[config.mk]
export PLATFORM = asap7
export DESIGN_NAME = grid_game
export DESIGN_NICKNAME = d
export VERILOG_FILES = /design/src/rtl/grid_game.sv
export SDC_FILE = /design/constraint.sdc
export NUM_CORES = 1
export LEC_CHECK = 0
export ABC_CLOCK_PERIOD_IN_PS = 275
export CORE_MARGIN = 1.5
export CORE_UTILIZATION = 40
export CORNER = TC
export CTS_BUF_LIST = BUFx8_ASAP7_75t_R BUFx16f_ASAP7_75t_R
export CTS_CLUSTER_SIZE = 12
export DETAILED_ROUTE_END_ITERATION = 8
export DONT_BUFFER_PORTS = 1
export SETUP_SLACK_MARGIN = 10.0
export SLEW_MARGIN = 20
export SYNTH_ARGS = -nofsm -noshare
export SYNTH_HDL_FRONTEND = slang
export SYNTH_SLANG_ARGS = --single-unit
[constraint.sdc]
# times in ps, capacitances in fF
create_clock -name clock -period 275 [get_ports clock]
set_input_delay 55 -clock clock [delete_from_list [all_inputs] [get_ports clock]]
set_output_delay 55 -clock clock [all_outputs]
set_load 10 [all_outputs]
[src/rtl/grid_game.sv]
// grid_game: room-grid adventure with lives, respawn and a move budget.
//
// The player starts in room (0,0) and moves one room per valid request.
// Picking up the sword allows the player to slay the dragon. Reaching the
// exit after the dragon is slain wins. Entering the dragon room without the
// sword costs a life and respawns the player at (0,0). Running out of lives
// or reaching MOVE_LIMIT valid moves ends the game (dead).
//
// Ports:
//   clock         system clock, rising edge
//   R             asynchronous reset, active low
//   n / s / e / w move request (y-1 / y+1 / x+1 / x-1); exactly one must be high
//   win           game won (terminal)
//   d             player dead (terminal)
//   sw            sword held
//   slain         dragon slain
//   pos_x, pos_y  current room
//   lives         remaining lives
//   moves         valid moves taken
//
// Build option: define GRID_GAME_WRAP_EN to make the grid edges wrap
// toroidally. When it is undefined, a move off the grid is a wall bump:
// position and move count stay unchanged.
module grid_game #(
    parameter int GRID_W     = 4,
    parameter int GRID_H     = 4,
    parameter int LIVES      = 3,
    parameter int MOVE_LIMIT = 63,
    parameter int SWORD_X    = 3,
    parameter int SWORD_Y    = 0,
    parameter int DRAGON_X   = 0,
    parameter int DRAGON_Y   = 3,
    parameter int EXIT_X     = 3,
    parameter int EXIT_Y     = 3,
    localparam int XW = (GRID_W > 2) ? $clog2(GRID_W) : 1,
    localparam int YW = (GRID_H > 2) ? $clog2(GRID_H) : 1,
    localparam int LW = $clog2(LIVES + 1),
    localparam int MW = $clog2(MOVE_LIMIT + 1)
) (
    input  logic          clock,
    input  logic          R,
    input  logic          n,
    input  logic          s,
    input  logic          e,
    input  logic          w,
    output logic          win,
    output logic          d,
    output logic          sw,
    output logic          slain,
    output logic [XW-1:0] pos_x,
    output logic [YW-1:0] pos_y,
    output logic [LW-1:0] lives,
    output logic [MW-1:0] moves
);

    typedef enum logic [1:0] {
        PLAY = 2'd0,
        WIN  = 2'd1,
        DEAD = 2'd2
    } state_t;

    state_t        state_reg, state_next;
    logic          win_reg, win_next;
    logic          d_reg, d_next;
    logic          sw_reg, sw_next;
    logic          slain_reg, slain_next;
    logic [XW-1:0] pos_x_reg, pos_x_next;
    logic [YW-1:0] pos_y_reg, pos_y_next;
    logic [LW-1:0] lives_reg, lives_next;
    logic [MW-1:0] moves_reg, moves_next;

    // Target room of the current request and whether it falls off the grid.
    logic [XW-1:0] tgt_x;
    logic [YW-1:0] tgt_y;
    logic          bump;
    logic          req_one;
    logic [MW-1:0] moves_inc;
    logic          at_sword, at_dragon, at_exit;
    logic          won, killed;

    assign req_one = ($countones({n, s, e, w}) == 1);

    always_comb begin
        tgt_x = pos_x_reg;
        tgt_y = pos_y_reg;
        bump  = 1'b0;
        if (n) begin
            if (pos_y_reg == '0) begin
`ifdef GRID_GAME_WRAP_EN
                tgt_y = YW'(GRID_H - 1);
`else
                bump  = 1'b1;
`endif
            end else begin
                tgt_y = pos_y_reg - YW'(1);
            end
        end else if (s) begin
            if (pos_y_reg == YW'(GRID_H - 1)) begin
`ifdef GRID_GAME_WRAP_EN
                tgt_y = '0;
`else
                bump  = 1'b1;
`endif
            end else begin
                tgt_y = pos_y_reg + YW'(1);
            end
        end else if (e) begin
            if (pos_x_reg == XW'(GRID_W - 1)) begin
`ifdef GRID_GAME_WRAP_EN
                tgt_x = '0;
`else
                bump  = 1'b1;
`endif
            end else begin
                tgt_x = pos_x_reg + XW'(1);
            end
        end else if (w) begin
            if (pos_x_reg == '0) begin
`ifdef GRID_GAME_WRAP_EN
                tgt_x = XW'(GRID_W - 1);
`else
                bump  = 1'b1;
`endif
            end else begin
                tgt_x = pos_x_reg - XW'(1);
            end
        end
    end

    assign at_sword  = (tgt_x == XW'(SWORD_X))  && (tgt_y == YW'(SWORD_Y));
    assign at_dragon = (tgt_x == XW'(DRAGON_X)) && (tgt_y == YW'(DRAGON_Y));
    assign at_exit   = (tgt_x == XW'(EXIT_X))   && (tgt_y == YW'(EXIT_Y));
    // Terminal states stop all play, so moves never passes MOVE_LIMIT.
    assign moves_inc = moves_reg + MW'(1);

    always_comb begin
        state_next = state_reg;
        win_next   = win_reg;
        d_next     = d_reg;
        sw_next    = sw_reg;
        slain_next = slain_reg;
        pos_x_next = pos_x_reg;
        pos_y_next = pos_y_reg;
        lives_next = lives_reg;
        moves_next = moves_reg;
        won        = 1'b0;
        killed     = 1'b0;

        if (state_reg == PLAY && req_one && !bump) begin
            moves_next = moves_inc;
            pos_x_next = tgt_x;
            pos_y_next = tgt_y;
            if (at_sword) begin
                sw_next = 1'b1;
            end
            // Sword and dragon rooms are distinct, so sw_reg already reflects
            // whether the player is armed when entering the dragon room.
            if (at_dragon && !slain_reg) begin
                if (sw_reg) begin
                    slain_next = 1'b1;
                end else begin
                    lives_next = lives_reg - LW'(1);
                    pos_x_next = '0;
                    pos_y_next = '0;
                    killed     = (lives_reg == LW'(1));
                end
            end else if (at_exit && slain_reg) begin
                won = 1'b1;
            end

            // Winning beats both kinds of death on the same edge.
            if (won) begin
                state_next = WIN;
                win_next   = 1'b1;
            end else if (killed || moves_inc == MW'(MOVE_LIMIT)) begin
                state_next = DEAD;
                d_next     = 1'b1;
            end
        end
    end

    always_ff @(posedge clock or negedge R) begin
        if (!R) begin
            state_reg <= PLAY;
            win_reg   <= 1'b0;
            d_reg     <= 1'b0;
            sw_reg    <= 1'b0;
            slain_reg <= 1'b0;
            pos_x_reg <= '0;
            pos_y_reg <= '0;
            lives_reg <= LW'(LIVES);
            moves_reg <= '0;
        end else begin
            state_reg <= state_next;
            win_reg   <= win_next;
            d_reg     <= d_next;
            sw_reg    <= sw_next;
            slain_reg <= slain_next;
            pos_x_reg <= pos_x_next;
            pos_y_reg <= pos_y_next;
            lives_reg <= lives_next;
            moves_reg <= moves_next;
        end
    end

    assign win   = win_reg;
    assign d     = d_reg;
    assign sw    = sw_reg;
    assign slain = slain_reg;
    assign pos_x = pos_x_reg;
    assign pos_y = pos_y_reg;
    assign lives = lives_reg;
    assign moves = moves_reg;

endmodule

After elaboration in Yosys (flattened, before gate mapping)

Cells that the tools add are included.

Mux-type cells: 30
Eq/ne operators: 7
$add $sub $neg: 9
Bitwise gates (word level): 2
Reduce and logical (&&, ||, !) cells: 22

Operators by type and width:

| cell                                                 | number |
|---|---|
| two-way mux 2 bit                                    | 16 |
| two-way mux 1 bit                                    | 14 |
| logical NOT 2 bit                                    | 5 |
| AND reduction 3 bit                                  | 3 |
| equality test 2 bit (second input constant)          | 4 |
| logical AND 1 bit                                    | 7 |
| adder 6 x 1 -> 6 bit (second input constant)         | 1 |
| equality test 6 bit (second input constant)          | 1 |
| AND reduction 2 bit                                  | 3 |
| subtractor 2 x 1 -> 2 bit (second input constant)    | 3 |
| adder 1 x 1 -> 2 bit                                 | 2 |
| adder 2 x 1 -> 2 bit (second input constant)         | 2 |
| adder 2 x 2 -> 3 bit                                 | 1 |
| equality test 3 x 1 -> 1 bit (second input constant) | 1 |
| equality test 2 x 1 -> 1 bit (second input constant) | 1 |
| logical NOT 1 bit                                    | 2 |
| inverter 1 bit                                       | 2 |
| nonzero test 2 bit                                   | 1 |
| logical OR 1 bit                                     | 1 |

Output and inout bits: 16
Logic and storage cells: 79
Register bits after elaboration: 18
Bits of input ports: 6

Depth between registers and ports, before layout

Gate-level depths: netlist of run 1.

Word-level depth: 14
Depth in mapped cells: 7
Mapped depth without buffers: 6

Worst setup path before layout of run 1

No wires, ideal clock.

Path kind: register to register
Start: reg pos_x_reg[0] (netlist: pos_x[0])
End: reg lives_reg[1] (netlist: lives[1])
Arrival: 303.2 ps
Clock period less this slack: 311.8 ps
Slack: -36.8 ps
Setup time: 8.6 ps
Stages on the path, launching flop included: 7
Data required time: 266.4 ps
Path buffers: 0
Path through: DFFASRHQNx1 INVx1 AND3x1 AOI211x1 AND3x1 AND4x1 XNOR2x2

Longest elaborated chain between the ends: 10
Elaborated cells on any way between the ends: 22
Those cells by class: add/sub: 2; eq/ne: 1; mux: 12; reduce/logical: 7

Ends and longest elaborated chain:

| element                                                               | RTL line | RTL |
|---|---|---|
| start: declaration                                                    | 67       | `logic [XW-1:0] pos_x_reg, pos_x_next;` |
| start signal: assignment                                              | 199      | `pos_x_reg <= pos_x_next;` |
| subtractor 2 x 1 -> 2 bit / logical NOT 2 bit (equally long branches) | 125, 118 |  |
| two-way mux 2 bit                                                     | 118      | `if (pos_x_reg == '0) begin` |
| two-way mux 2 bit                                                     | 117      | `end else if (w) begin` |
| two-way mux 2 bit                                                     | 107      | `end else if (e) begin` |
| two-way mux 2 bit                                                     | 97       | `end else if (s) begin` |
| two-way mux 2 bit                                                     | 87       | `if (n) begin` |
| logical NOT 2 bit                                                     | 131      | `assign at_dragon = (tgt_x == XW'(DRAGON_X)) && (tgt_y == YW'(DRAGON_Y));` |
| logical AND 1 bit                                                     | 131      |  |
| logical AND 1 bit                                                     | 158      | `if (at_dragon && !slain_reg) begin` |
| AND reduction 3 bit (no line) *                                       | --       |  |
| end signal: assignment                                                | 191      | `lives_reg <= LW'(LIVES);` |
| end signal: assignment                                                | 201      | `lives_reg <= lives_next;` |
| end: declaration                                                      | 69       | `logic [LW-1:0] lives_reg, lives_next;` |

Mark *: on every way between the ends. The rest lies on a longest branch, timed or not.
A chain may end at the register's enable or synchronous reset.

Final worst setup path of run 1

Start: reg pos_x_reg[1] (netlist: pos_x[1])
End: reg state_reg[1]

Longest elaborated chain between the ends: 14
Elaborated cells on any way between the ends: 33
Those cells by class: add/sub: 2; eq/ne: 2; mux: 18; reduce/logical: 11

Ends and longest elaborated chain:

| element                                                               | RTL line | RTL |
|---|---|---|
| subtractor 2 x 1 -> 2 bit / logical NOT 2 bit (equally long branches) | 125, 118 |  |
| two-way mux 2 bit                                                     | 118      |  |
| two-way mux 2 bit                                                     | 117      |  |
| two-way mux 2 bit                                                     | 107      |  |
| two-way mux 2 bit                                                     | 97       |  |
| two-way mux 2 bit                                                     | 87       |  |
| equality test 2 bit / logical NOT 2 bit (equally long branches)       | 132, 131 |  |
| logical AND 1 bit (on tied branches)                                  | 132, 131 |  |
| logical AND 1 bit (on tied branches)                                  | 167, 158 |  |
| two-way mux 1 bit (on tied branches)                                  | 167, 158 |  |
| two-way mux 1 bit (on tied branches)                                  | 158, 149 |  |
| two-way mux 1 bit / logical OR 1 bit (equally long branches)          | 149, 175 |  |
| nonzero test 2 bit (no line)                                          | --       |  |
| AND reduction 2 bit (no line)                                         | --       |  |
| end signal: assignment                                                | 194      | `state_reg <= state_next;` |
| end: declaration                                                      | 62       | `state_t state_reg, state_next;` |

Parallel ways exist; a longest one is shown, timed or not. The select of a mux whose other input is x is not followed.

==> out/metrics.csv, run 1 <==
metric,value,unit
synthesis.area,16.7,um2
worstPathCellList,AND2x2 > OA211x2 > OR4x1 > BUFx3 > OR2x2 > OA211x2,
synth_top_flop_cell,DFFASRHQNx1,
numCtsBuffers,3,
r2r-end,state_reg[1],
drc_errors,0,
gp_congestion,0.515,
largest_reg_flops,6,
grt_setup_unrepaired,true,
finalCritPeriodShare,100,%
num_rows,23,
fin_area,21.9,um2
dr.pass1.iters,2,
ys_warn_count,1,
postPlaceCellArea,20.1,um2
clock_latency,44,ps
io_pins,22,
die_area,89.3,um2
vdd_ir_drop_max,2440,uV
hold_viol,0,
cts.sinks,18,
reg2reg_depth,6,
syn2layout_area_growth,31.5,%
synth_top_area_share,41.0,%
numPortBuffers,0,
synth_common_cells,"20 x INVx1, 18 x DFFASRHQNx1, 12 x AO21x1",
cts-root-buf,BUFx8,
avgSynthCellArea,0.136,um2
yosys.area.top_type,DFFASRHQNx1,
grt_overflow_total,0,
antenna_cells,0,
grt_pass1_vias,1127,
ff2ff_setup_slack,-0.1,ps
yosys-top-cells-area,"DFFASRHQNx1 41%, AO21x1 6.3%, INVx1 5.3%",
nets,174,
synthCells,122,
drv_cap,0,
hold_path_class,primary input to async pin,
slew_headroom,64.9,%
cts_tree,built,
max_freq,3.63,GHz
yosysMostFrequentCell,INVx1,
chipWidth,9.45,um
dpl.hpwl,258,um
critPathCaptureType,flip-flop,
crit_slowest_cell,DFFASRHQNx1,
cts_buffer_depth,2,
p_per_area,7810,nW/um2
core,39.9,um2
r2r_start,pos_x[1],
critPathMaxStageDelay,67,ps
cts.htree.levels,1,
initial_core_util,41.7,%
utilization,54.9,%
status,finished with violations,
clk_pin_slew,15,ps
finalPower,171,uW
crit_fanout,6,
slew_violations,0,
worstPathRequired,315,ps
violations,setup timing,
yosysSeqAreaShare,41.0,%
ant_nets,0,
ys_ff_latch,18,
cp.arrival,315,ps
drt-vias-per-instance,5.69,
worst_slack,-0.107,ps
cellLeakagePower,18.7,nW
crit_type,flip-flop to flip-flop,
synth.distinct_cells,28,
vias,1213,
min_period,275,ps
setup_viol,1,
wl,325,um
cp-start-kind,flip-flop,
ys_async_sr_fraction,100,%
hold_ws,17.0,ps
tightestPinTransition,112,ps
critPathMostFrequentCell,OA211x2,
final.setup_skew,1.55,ps
die_y,9.45,um
drive_gt1_share,35.3,%
grtUsageTotal,4.58,%
grt_pass1_wl,518,um
wl_per_cell,1.53,um
drt_iter0_markers,31,
grt_max_degree,19,
## worst max-delay path: cells and delay by family, from the launching register on
family / cells / cell delay, ps
DFF: 1 / 67
and+or+nand+nor: 3 / 105
AOI/OAI and AO/OA: 2 / 68
buffers and inverters: 1 / 30
## logic make-up (layout without fill, tap and decap cells)
family,after synthesis,count (layout),share of synthesized area (%)
and+or+nand+nor,47,47,26.5
other,1,18,0.263
AOI/OAI and AO/OA,24,24,16.5
xor gates and xnor gates,7,7,6.92
DFF,18,18,41.0
buffers and inverters,25,53,8.76
## metal layers
layer | track usage, % | vias to the layer above | wire [um]
M3 | 9.24 | 66 | 157
M7 | 0 | - | 0
M5 | 1.62 | 0 | 12
M4 | 2.02 | 14 | 33
M6 | 0 | 0 | 0
M2 | 9.44 | 662 | 121
M1 | - | 471 | -
## layout by cell type (no fill, tap or decap), drive strengths merged, types with 5 or more instances in the layout
master,n
INV,20
NAND2,9
OR3,8
OR4,5
TIEHI,18
BUF,33
NOR2,8
AO21,12
XNOR2,7
DFFASRHQN,18
AND2,5
## metrics by stage
step | std cells | setup WS [ps] | TNS, ps
floorplan | 139 | -10.2 | -32.8
global placement | 201 | 2.26 | 0
detailed placement | 201 | -0.802 | -1.15
CTS | 212 | -1.79 | -2.68
global route | 213 | -7.17 | -17.8
finish | 213 | -0.107 | -0.107
## power breakdown
| part | internal (mW) | switching [mW] |
|---|---|---|
| registers | 0.0582 | 0.00208 |
| clock network | 0.0492 | 0.0257 |
| logic | 0.0131 | 0.0228 |
| total | 0.121 | 0.0506 |
## final cells by class
cell class	instances	area, um2
sequential	18	6.82
clock buffer	4	0.700
tap	46	1.34
tie	18	0.787
timing repair buffer	29	2.64
multi-input combinational	78	8.69
fill	221	18.0
inverter	20	0.919
## worst max path at each step
stage	end	cells after the start	from	slack, ps
finish	state_reg[1]	6	pos_x[1]	-0.1
global route	moves[4]	6	pos_x[0]	-7
CTS	state_reg[1]	6	pos_x[0]	-2
detailed placement	state_reg[1]	6	pos_x[0]	-0.8
global placement	state_reg[1]	6	pos_x[0]	2
floorplan	moves[5]	6	pos_x[0]	-10
## what timing repair did
item,CTS,global route
pin swaps,4,14
hold buffers,1,0
setup buffers,6,1
gates resized for setup,2,3
setup endpoints to repair,9,13
hold endpoints to repair,18,0
(Power assumes the default switching activity.)
==> run 2: changes to the inputs <==
--- a/config.mk
+++ b/config.mk
@@ -13,6 +13,7 @@
 export CTS_CLUSTER_SIZE = 12
 export DETAILED_ROUTE_END_ITERATION = 8
 export DONT_BUFFER_PORTS = 1
+export GPL_ROUTABILITY_DRIVEN = 0
 export SETUP_SLACK_MARGIN = 10.0
 export SLEW_MARGIN = 20
 export SYNTH_ARGS = -nofsm -noshare
==> constraint.sdc (replaced) <==
# times in ps, capacitances in fF
create_clock -name clock -period 275 [get_ports clock]
set_input_delay 0 -clock clock [delete_from_list [all_inputs] [get_ports clock]]
set_output_delay 0 -clock clock [all_outputs]
set_load 10 [all_outputs]
==> run 2 against run 1 <==
  * The flow still finishes with violations (setup timing)
  * Cell count rose by 6.1%
  * Flip-flop and latch count did not move
  * First-iteration DRC count rose by 29%
  * Largest cell class unchanged
  * Largest power group unchanged
  * Highest routed layer unchanged
==> out/metrics.csv, run 2 (synthesized netlist as in run 1, its figures left out) <==
metric,value,unit,change
cts.htree.levels,1,,unchanged
finalPower,177,uW,+3.6%
grt_pass1_wl,564,um,+8.9%
hold_ws,0.320,ps,-16.7 ps
numCtsBuffers,3,,unchanged
tightestPinTransition,104,ps,-8.19 ps
numPortBuffers,0,,unchanged
syn2layout_area_growth,39.1,%,
place_ws,-5.40,ps,-4.60 ps
wl,346,um,+6.5%
chipWidth,9.45,um,unchanged
final.fill_count,210,,-5.0%
antenna_cells,0,,unchanged
die_y,9.45,um,unchanged
pwr-share-seq,34.0,%,-1.3 points
mostFrequentLayoutCells,"29 x BUFx3, 18 x INVx1, 18 x DFFASRHQNx1, 18 x TIEHIx1, 12 x AO21x1",,
vdd_ir_drop_max,3220,uV,+32%
vias,1255,,+3.5%
cp.arrival,303,ps,-11 ps
drt-vias-per-instance,5.55,,-2.5%
cellLeakagePower,20.5,nW,+9.5%
grt_pass1_vias,1198,,+6.3%
drt_iter0_markers,40,,+29%
slew_headroom,67.5,%,+2.6 points
grt_overflow_total,0,,unchanged
crit_fanout,5,,-1
worst_slack,-0.588,ps,-0.481 ps
pwr-share-comb,23.2,%,+2.2 points
drc_errors,0,,unchanged
max_freq,3.63,GHz,-0.17%
io_pins,22,,unchanged
crit_slowest_cell,DFFASRHQNx1,,
dr.pass1.iters,2,,unchanged
critPathMaxStageDelay,61,ps,-6 ps
nets,187,,+7.5%
layout_commonest_cell,BUFx3,,
cts_tree,built,,
clock_latency,44,ps,about the same
worstPathCellList,BUFx3 > BUFx3 > INVx3 > AND3x1 > AOI211x1 > BUFx6f > AND3x4 > AND4x1 > XNOR2x2,,
switchingPower,52.9,uW,+4.6%
violations,setup timing,,
critPathMostFrequentCell,BUFx3,,
status,finished with violations,,
slew_violations,0,,unchanged
fin_cells,226,,+6.1%
critPathCaptureType,flip-flop,,
cts_buffer_depth,2,,unchanged
drive_gt1_share,40.6,%,+5.2 points
wl_per_cell,1.53,um,+0.34%
finalCritPeriodShare,100,%,+0.17 points
postPlaceCellArea,20.5,um2,+1.9%
hold_path_class,primary input to flip-flop,,
fin_area,23.2,um2,+5.7%
p_per_area,7660,nW/um2,-2.0%
grtUsageTotal,4.85,%,+0.27 points
p_int,124,uW,+3.2%
setup_viol,2,,+1
num_rows,23,,unchanged
sw_frac_of_total,29.8,%,+0.28 points
largest_reg_flops,6,,unchanged
hold_viol,0,,unchanged
final.setup.tns,-1.05,ps,-0.944 ps
crit_type,flip-flop to flip-flop,,
final.setup_skew,1.34,ps,-0.206 ps
die_area,89.3,um2,unchanged
ant_nets,0,,unchanged
core,39.9,um2,unchanged
pwr-share-clk,42.8,%,-1.0 points
min_period,276,ps,+0.481 ps
clk_pin_slew,15,ps,about the same
cp-start-kind,flip-flop,,
cts-root-buf,BUFx8,,
dpl.hpwl,262,um,+1.4%
utilization,58.0,%,+3.1 points
worstPathRequired,303,ps,-12 ps
cts.sinks,18,,unchanged
grt_setup_unrepaired,true,,
grt_max_degree,19,,unchanged
initial_core_util,41.7,%,unchanged
drv_cap,0,,unchanged
dp_cells,206,,+2.5%
[run 2: cell types whose count changed in the layout (fill, tap and decap cells not counted), sizes merged]
cell	before	now
BUF	33	46
[run 2: repair_timing]
action	CTS	global route
hold buffers	9	0
setup buffers	3	4
gates resized for setup	5	4
endpoints found under the hold margin	21	0
setup endpoints to repair	12	16
pin swaps	20	6
[run 2: critical path, delay by kind of cell (launching register included)]
kind                   cells  cell delay, ps
buffers and inverters      4              82
AND/OR/NAND/NOR            3              72
flip-flops                 1              61
XOR/XNOR                   1              29
AO/OA/AOI/OAI              1              13
[run 2: final timing paths]
| kind | slack [ps] | cells past startpoint | startpoint | endpoint |
|---|---|---|---|---|
| worst max-delay path | -0.6 | 9 | pos_x[0] | lives[1] |
| worst min-delay path | 0.3 | 4 | n | pos_y[1] |
| worst max register to register | -0.6 | 9 | pos_x[0] | lives[1] |
| worst min register to register | 55 | 1 | win | win |
| max in group asynchronous | 217 | 4 | R | lives[0] |
| min in group asynchronous | 13 | 4 | R | moves[3] |
[run 2: routing by layer]
layer | wire length (um) | vias up | track usage (%) | share of wire (%)
M4 | 27 | 15 | 1.75 | 7.8
M3 | 173 | 73 | 9.95 | 50
M2 | 132 | 669 | 11.0 | 38
M5 | 12 | 0 | 0.714 | 3.5
M1 | - | 498 | - | -
M6 | 0 | 0 | 0 | 0
M7 | 0 | - | 0 | 0
[run 2: power by group through the flow]
stage	registers [mW]	logic [mW]	clock network, mW
detailed placement	0.0615	0.0342	0
CTS	0.0602	0.0392	0.0766
finish	0.0602	0.0411	0.0759
global placement	0.0615	0.0339	0
global route	0.0604	0.0430	0.0783
floorplan	0.0617	0.0281	0
[run 2: final cells by class]
cell class / instances / area, um2 / area share [%]
Multi-Input combinational cell: 78 / 8.81 / 38.0
Clock buffer: 4 / 0.700 / 3.02
Tap cell: 46 / 1.34 / 5.79
Tie cell: 18 / 0.787 / 3.40
Inverter: 20 / 0.919 / 3.97
Timing Repair Buffer: 42 / 3.78 / 16.3
Sequential cell: 18 / 6.82 / 29.5
==> run 3: changes to the inputs <==
--- a/config.mk
+++ b/config.mk
@@ -14,6 +14,7 @@
 export DETAILED_ROUTE_END_ITERATION = 8
 export DONT_BUFFER_PORTS = 1
 export GPL_ROUTABILITY_DRIVEN = 0
+export PLACE_DENSITY_LB_ADDON = 0.08
 export SETUP_SLACK_MARGIN = 10.0
 export SLEW_MARGIN = 20
 export SYNTH_ARGS = -nofsm -noshare
==> run 3 against run 2 <==
  * The flow now finishes without violations
  * Cell count is 1.3% lower
  * Critical endpoint is now moves[4]
  * Sequential power hardly changed
  * Fmax is 0.63% higher
  * First-iteration DRC count is 33% lower
  * Clock-buffer cell count stayed put
  * Final area is 2.3% lower
  * Total power is 1.6% lower
  * Combinational power is 5.6% lower
  * Register-to-register slack better by 2 ps
  * Clock power is 0.9% lower
  * Sequential share of layout area is 0.68 points higher
  * Highest routed layer unchanged
  * Largest cell class unchanged
  * Die area stayed put
==> out/metrics.csv, run 3 (synthesized netlist as in run 1, its figures left out) <==
metric,value,unit,change
status,"complete, no violations",,
worstPathRequired,303,ps,about the same
drc_errors,0,,unchanged
drt-vias-per-instance,5.68,,+2.3%
crit_fanout,4,,-1
critPathCaptureType,flip-flop,,
max_freq,3.65,GHz,+0.63%
cts-root-buf,BUFx8,,
numCtsBuffers,3,,unchanged
regArea,6.82,um2,unchanged
grt_setup_unrepaired,true,,
largest_reg_flops,6,,unchanged
whs_path_depth,3,,-1
dp_cells,205,,-0.49%
wl,344,um,-0.58%
antenna_cells,0,,unchanged
finalCritPeriodShare,99.6,%,-0.62 points
vdd_ir_drop_max,2710,uV,-16%
crit_type,flip-flop to flip-flop,,
die_area,89.3,um2,unchanged
dr.pass1.iters,4,,+2
critPathMostFrequentCell,OR4x1,,
drt_iter0_markers,27,,-33%
cp.arrival,302,ps,-2 ps
grt_max_degree,19,,unchanged
hold_path_class,primary input to flip-flop,,
clk_pin_slew,14,ps,about the same
nets,184,,-1.6%
cts.sinks,18,,unchanged
drv_cap,0,,unchanged
p_per_area,7710,nW/um2,+0.68%
cts_tree,built,,
hold_viol,0,,unchanged
dpl.hpwl,266,um,+1.5%
critPathMaxStageDelay,67,ps,+6 ps
cellLeakagePower,19.8,nW,-3.6%
layout_commonest_cell,BUFx3,,
cts_buffer_depth,2,,unchanged
grt_pass1_vias,1160,,-3.2%
chipWidth,9.45,um,unchanged
cts.htree.levels,1,,unchanged
dr_wl_m3,165,um,-4.6%
postPlaceCellArea,20.4,um2,-0.43%
final.fill_count,211,,+0.48%
fin_cells,223,,-1.3%
slew_violations,0,,unchanged
initial_core_util,41.7,%,unchanged
worstPathCellList,AND2x2 > OA211x2 > OR4x1 > OR4x1 > NOR2x1 > XNOR2x2,,
crit_slowest_cell,DFFASRHQNx1,,
clock_latency,44,ps,about the same
tightestPinTransition,103,ps,-1.16 ps
grt_pass1_wl,539,um,-4.4%
grtUsageTotal,4.75,%,-0.097 points
multi_input_area,8.63,um2,-2.0%
core,39.9,um2,unchanged
mostFrequentLayoutCells,"30 x BUFx3, 18 x INVx1, 18 x DFFASRHQNx1, 18 x TIEHIx1, 12 x AO21x1",,
syn2layout_area_growth,35.9,%,
top_layer,M5,,
min_period,274,ps,-1.71 ps
final.setup_skew,1.32,ps,-0.0217 ps
reg2reg_depth,6,,-3
route.m4.wl,26,um,-3.7%
io_pins,22,,unchanged
ant_nets,0,,unchanged
num_rows,23,,unchanged
numPortBuffers,0,,unchanged
vias,1267,,+0.96%
utilization,56.7,%,-1.3 points
wl_m2,139,um,+5.3%
die_y,9.45,um,unchanged
grt_overflow_total,0,,unchanged
wl_per_cell,1.54,um,+0.76%
setup_viol,0,,-2
fin_area,22.6,um2,-2.3%
cp-start-kind,flip-flop,,
slew_headroom,67.9,%,+0.36 points
drive_gt1_share,38.4,%,-2.1 points
-- run 3: final cells by class --
class | count | share of cell area (%)
Sequential cell | 18 | 30.2
Tap cell | 46 | 5.93
Multi-Input combinational cell | 78 | 38.1
Clock buffer | 4 | 3.09
Tie cell | 18 | 3.48
Inverter | 20 | 4.06
Timing Repair Buffer | 39 | 15.1
-- run 3: path summary, 6_finish.rpt --
check / from / endpoint / slack, ps
min: n / pos_y[0] / 0.7
min reg2reg: win / win / 57
max in group asynchronous: R / lives[0] / 218
min in group asynchronous: R / moves[1] / 13
max: pos_x[1] / moves[4] / 1
max reg2reg: pos_x[1] / moves[4] / 1
-- run 3: critical path: cells and delay by family (launching register included) --
kind / cells / cell delay, ps
DFF: 1 / 67
AOI/OAI and AO/OA: 1 / 32
xor gates and xnor gates: 1 / 24
and+or+nand+nor: 4 / 134
-- run 3: stage by stage --
step	worst slack [ps]	power (mW)	hold WS [ps]	setup TNS, ps
after floorplan	-9.56	0.0899	-26.7	-32.3
after global placement	2.49	0.0946	-23.2	0
after detailed placement	-1.53	0.0947	-23.3	-2.35
after CTS	-0.924	0.174	0.221	-1.11
after global routing	-2.99	0.179	1.74	-8.15
final	1.13	0.174	0.656	0
-- run 3: per-layer routing --
layer,global-route usage [%],vias to the layer above
M7,0,-
M5,1.38,0
M1,-,493
M6,0,0
M3,9.24,59
M2,10.9,699
M4,1.56,16
-- run 3: where the power goes --
group	switching (mW)	internal [mW]	total [mW]	leakage [nW]
combinational	0.0238	0.0149	0.0388	15.7
sequential	0.00215	0.0583	0.0604	3.10
clock	0.0260	0.0492	0.0752	0.955
-- run 3: repair_timing --
| item | 4_1_cts | 5_1_grt |
|---|---|---|
| endpoints found under the setup margin | 10 | 15 |
| pin swaps | 13 | 6 |
| hold buffers | 7 | 0 |
| resized for setup | 2 | 3 |
| setup buffers | 6 | 1 |
| hold endpoints to repair | 21 | 0 |
